## src/rtl/collatz_pkg.sv

```systemverilog
// rtl/collatz_pkg.sv - shared widths and FSM state type for the Collatz stopping-time engine
package collatz_pkg;
  localparam int N_W    = 4;
  localparam int WORK_W = 8;
  localparam int OUT_W  = 4;

  localparam logic [OUT_W-1:0] CNT_MAX = '1;

  typedef enum logic [1:0] {
    IDLE   = 2'd0,
    RUN    = 2'd1,
    FINISH = 2'd2
  } state_e;
endpackage

```

## src/rtl/collatz_if.sv

```systemverilog
// rtl/collatz_if.sv - pin-level bundle: start value in, stopping time and done pulse out
interface collatz_if;
  import collatz_pkg::*;

  logic [N_W-1:0]   n;
  logic [OUT_W-1:0] out;
  logic             done;

  modport master (output n, input out, input done);
  modport slave  (input n, output out, output done);
endinterface

```

## src/rtl/collatz_next.sv

```systemverilog
// rtl/collatz_next.sv - one combinational Collatz step: halve if even, 3x+1 if odd
module collatz_next
  import collatz_pkg::*;
(
  input  logic [WORK_W-1:0] x,
  output logic [WORK_W-1:0] x_next
);
  logic [WORK_W-1:0] triple_plus_one;

  // Wraps in WORK_W bits; the iterate never exceeds 160 for a 4-bit start.
  assign triple_plus_one = (x << 1) + x + WORK_W'(1);

  always_comb begin
    x_next = triple_plus_one;
    if (!x[0]) begin
      x_next = x >> 1;
    end
  end
endmodule

```

## src/rtl/collatz_seq.sv

```systemverilog
// rtl/collatz_seq.sv - sequential Collatz stopping-time engine, one step per clock, saturating count
module collatz_seq
  import collatz_pkg::*;
(
  input  logic     clk,
  input  logic     rst,
  collatz_if.slave bus
);
  state_e            state_q, state_d;
  logic [WORK_W-1:0] x_q, x_d;
  logic [OUT_W-1:0]  cnt_q, cnt_d;
  logic [OUT_W-1:0]  out_q, out_d;
  logic              done_q, done_d;
  logic [WORK_W-1:0] x_step;

  collatz_next u_next (
    .x      (x_q),
    .x_next (x_step)
  );

  always_comb begin
    state_d = state_q;
    x_d     = x_q;
    cnt_d   = cnt_q;
    out_d   = out_q;
    done_d  = 1'b0;
    case (state_q)
      IDLE: begin
        x_d     = WORK_W'(bus.n);
        cnt_d   = '0;
        state_d = RUN;
      end
      RUN: begin
        // x==0 is treated as already terminated so n=0 cannot loop forever.
        if (x_q <= WORK_W'(1)) begin
          state_d = FINISH;
        end else begin
          x_d   = x_step;
          cnt_d = (cnt_q == CNT_MAX) ? cnt_q : cnt_q + OUT_W'(1);
        end
      end
      FINISH: begin
        out_d   = cnt_q;
        done_d  = 1'b1;
        state_d = IDLE;
      end
      default: state_d = IDLE;
    endcase
  end

  always_ff @(posedge clk) begin
    if (rst) begin
      state_q <= IDLE;
      x_q     <= '0;
      cnt_q   <= '0;
      out_q   <= '0;
      done_q  <= 1'b0;
    end else begin
      state_q <= state_d;
      x_q     <= x_d;
      cnt_q   <= cnt_d;
      out_q   <= out_d;
      done_q  <= done_d;
    end
  end

  assign bus.out  = out_q;
  assign bus.done = done_q;
endmodule

```

## src/flat_wrapper.sv

```systemverilog
// flat-port wrapper written by rule: the top's interface ports become plain ports
module collatz_seq_flat import collatz_pkg::*;
  (clk, rst, bus_n, bus_out, bus_done);
  collatz_if bus_i ();
  input  logic clk;
  input  logic rst;
  input wire logic [$bits(bus_i.n)-1:0] bus_n;
  output wire logic [$bits(bus_i.out)-1:0] bus_out;
  output wire logic [$bits(bus_i.done)-1:0] bus_done;
  assign bus_i.n = bus_n;
  assign bus_out = bus_i.out;
  assign bus_done = bus_i.done;
  collatz_seq u_core (.clk(clk), .rst(rst), .bus(bus_i));
endmodule
```

## config.mk

```make
export PLATFORM = ihp-sg13g2
export DESIGN_NAME = collatz_seq_flat
export DESIGN_NICKNAME = d
export VERILOG_FILES = /design/src/rtl/collatz_pkg.sv /design/src/rtl/collatz_if.sv /design/src/rtl/collatz_next.sv /design/src/rtl/collatz_seq.sv /design/src/flat_wrapper.sv
export SDC_FILE = /design/constraint.sdc
export NUM_CORES = 1
export LEC_CHECK = 0
export ABC_AREA = 0
export ABC_CLOCK_PERIOD_IN_PS = 2300
export BUFFER_PORTS_ARGS = -buffer_cell sg13g2_buf_2
export CAP_MARGIN = 5
export CORE_UTILIZATION = 55
export CTS_BUF_LIST = sg13g2_buf_8
export CTS_CLUSTER_DIAMETER = 30
export CTS_CLUSTER_SIZE = 5
export DETAILED_ROUTE_END_ITERATION = 10
export PLACE_DENSITY = 0.87
export SYNTH_ARGS = -nofsm -noshare
export SYNTH_HDL_FRONTEND = slang
export SYNTH_SLANG_ARGS = --single-unit
```

## constraint.sdc

```tcl
create_clock -name clk -period 2.3 [get_ports clk]
set_clock_uncertainty 0.2 [all_clocks]
set_input_delay 0.115 -clock clk [delete_from_list [all_inputs] [get_ports clk]]
set_output_delay 0.115 -clock clk [all_outputs]
set_load 0.005 [all_outputs]
```

==> metrics.md <==
| Metric | Value |
|---|---|
| Status | finished clean |
| Routed wl Metal3 | 1490 µm |
| Yosys warning count | 1 |
| Register area share after synthesis | 0.430 |
| Chip width | 97.7 µm |
| Post-route worst setup slack | 0.956 ns |
| Final Setup Violations | 0 |
| Area contributors post-synth | dfrbpq_1 43%, a21oi_1 8.0%, nand2_1 6.0% |
| Storage element area | 931 µm² |
| Routed wl Metal4 | 278 µm |
| Simple-Gate Fraction of Synth Area | 0.255 |
| Power Dens Cells | 384 nW/µm² |
| Vias in the first global route | 1054 |
| Routed Antenna Nets | 0 |
| Mux cell area share after synthesis | 0.0419 |
| Diode count | 0 |
| I/O Buffers | 10 |
| Switching share of power | 0.236 |
| Synthesized flop and latch total | 19 |
| Dominant cell type by area after synthesis | dfrbpq_1 |
| Post-layout nets | 187 |
| Setup tns final | 0 ns |
| CP max stage cell | nor4_2 |
| Post-DP HPWL | 2830 µm |
| DR pass1 iterations | 4 |
| DR iter-0 viols | 90 |
| Seq pwr share | 0.538 |
| Initial Utilization | 0.573 |
| Critical path arrival | 1.15 ns |
| Hold WC Path Type | in -> reg |
| GP Congestion | 0.436 |
| Core area | 3770 µm² |
| GR Util All Layers | 0.0614 |
| CTS Root Cell | buf_8 |
| Die height | 97.7 µm |
| Clock tree from TritonCTS | done |
| Tmin final | 1.34 ns |
| Inserted Clock Buffers | 5 |
| Num rows | 16 |
| Unrepaired setup endpoints after global routing | no |
| Synth top area share | 0.430 |
| Max-Cap Viols | 0 |
| Vias per cell | 6.04 |
| Crit path kind | reg -> reg |
| Cells after Synth | 146 |
| Final Cycle Share | 0.584 |
| Clock share of power | 0.261 |
| First-pass GRT wire length | 6280 µm |
| Post-CTS resize count | 0 |
| CP Max Fanout | 8 |
| Place WS | 1.02 ns |
| Gr ovfl total | 0 |
| Routed WL per cell | 20.9 µm |
| Metal2 Routed Length | 1990 µm |
| Sink Count | 19 |
| Main combinational cell family by area after synthesis | simple AND/OR/NAND/NOR gates |
| Area occupied by multi-input gates | 1070 µm² |
| Max-fanout violation count | 0 |
| Tap cells | 0 |
| Placed insts | 174 |
| Compound-Gate Fraction of Synth Area | 0.170 |
| Total power | 946 µW |
| Combinational share of power | 0.201 |
| Routed vias | 1088 |
| F_max | 0.744 GHz |
| Mapped cell area | 2160 µm² |
| CTS HTree Levels | 2 |
| Slew Limit Headroom | 0.917 |
| Critical-path cell list | buf_1 -> nor4_2 -> and2_1 -> a21o_2 -> nand2_1 -> a21oi_1 |
| Initial antenna violation count | 0 |
| NetSw | 223 µW |
| Int Pwr | 723 µW |
| Share of cells above drive strength 1 | 0.111 |
| Actual slew at the worst max-slew pin | 0.209 ns |
| Area delta synth->final | 14.0% |
| Max IR drop VDD | 0.00215 V |
| Final WL | 3760 µm |
| Die area | 9550 µm² |
| Mean Syn Cell Area | 14.8 µm² |
| Leakage power figure | 0.0932 µW |
| Distinct cells, synth | 30 |
| Fin. max-slew vios | 0 |
| Filler cells | 194 |
| Most frequent cells in the layout | 19 x a21oi_1, 19 x dfrbpq_1, 19 x tiehi |
| Largest net degree at the start of global routing | 9 |
| Setup crit end kind | flop |
| Top Ports | 11 |
| Worst path max stage delay | 0.20 ns |
| Max clock buf depth | 2 |
| Clock transition at path regs | 0.03 ns |
| Startpoint types | flop |
| Worst endpoint required time | 2.11 ns |
| Drt drc | 0 |
| Worst skew pair latency | 0.14 ns |
| CTS Hold Bufs | 0 |
| Setup Fix Bufs, Post-CTS | 0 |
| Hold Slack | 0.0199 ns |
| XOR/XNOR share of the synthesized area | 0.0268 |
| Final Hold Viols | 0 |
| Final cell count without fillers | 180 |
## cells in the mapped netlist
cell,n
a21oi_1,19
nor2_1,8
xnor2_1,3
tiehi,1
mux2_1,5
or4_1,1
nor3_1,6
nand2_1,18
buf_8,1
nand2b_1,4
inv_1,9
a21o_2,1
and2_1,2
a21o_1,1
nand4_1,3
buf_4,3
dfrbpq_1,19
nor4_2,1
buf_1,3
a22oi_1,4
o21ai_1,9
nor2b_1,10
nand3_1,5
nand2b_2,1
nor3_2,1
xor2_1,1
or2_1,2
buf_2,2
a221oi_1,2
a21oi_2,1
## final timing paths
check / start / end / depth (start not counted) / slack [ns]
setup / recovery: u_core.x_q[2] / u_core.x_q[2] / 6 / 0.96
hold / removal: bus_n[3] / u_core.x_q[3] / 3 / 0.02
setup reg to reg: u_core.x_q[2] / u_core.x_q[2] / 6 / 0.96
hold reg to reg: u_core.bus.out[0] / u_core.bus.out[0] / 2 / 0.10
## logic make-up after synthesis
| family | count (synthesis) |
|---|---|
| buffers and inverters | 18 |
| AOI/OAI and AO/OA | 37 |
| muxes | 5 |
| other | 1 |
| xor gates and xnor gates | 4 |
| DFF | 19 |
| and+or+nand+nor | 62 |
## critical path, delay by kind of cell, from the launching register on
kind | cells | cell delay (ns)
AND/OR/NAND/NOR | 3 | 0.46
flip-flops | 1 | 0.18
AO/OA/AOI/OAI | 2 | 0.24
buffers and inverters | 1 | 0.15
## metal layers
metal   up-vias  part of all wire  GRT usage
Metal5        -                 0          0
Metal4        0             0.074   0.000524
Metal2      476              0.53      0.173
Metal1      562                 -          -
Metal3       50              0.40     0.0843
## power by group through the flow
stage | combinational, µW | sequential, µW | clock (µW)
global placement | 176 | 510 | 0
detailed placement | 184 | 512 | 0
global route | 212 | 513 | 265
finish | 190 | 509 | 247
floorplan | 167 | 500 | 0
CTS | 187 | 509 | 251
## state kept, by name, summed over array words and instances, names as in the netlist
name,cells
u_core.cnt_q,4
u_core.bus.out,4
u_core.state_q,2
u_core.x_q,8
u_core.bus.done,1
## through the flow
step,utilization,instance area [µm²]
5_1_grt,0.653,2470
3_5_place_dp,0.621,2340
4_1_cts,0.653,2470
6_report,0.653,2470
3_3_place_gp,0.621,2340
2_1_floorplan,-,2290
## cell type report
class                   count  area share
clock buffers               5      0.0478
clock inverters             1     0.00221
repair buffers             19      0.0633
tie cells                  19      0.0559
flip-flops and latches     19       0.377
multi-input cells         108       0.433
inverters                   9      0.0199
Note: power is estimated with default switching activity, not from simulation.
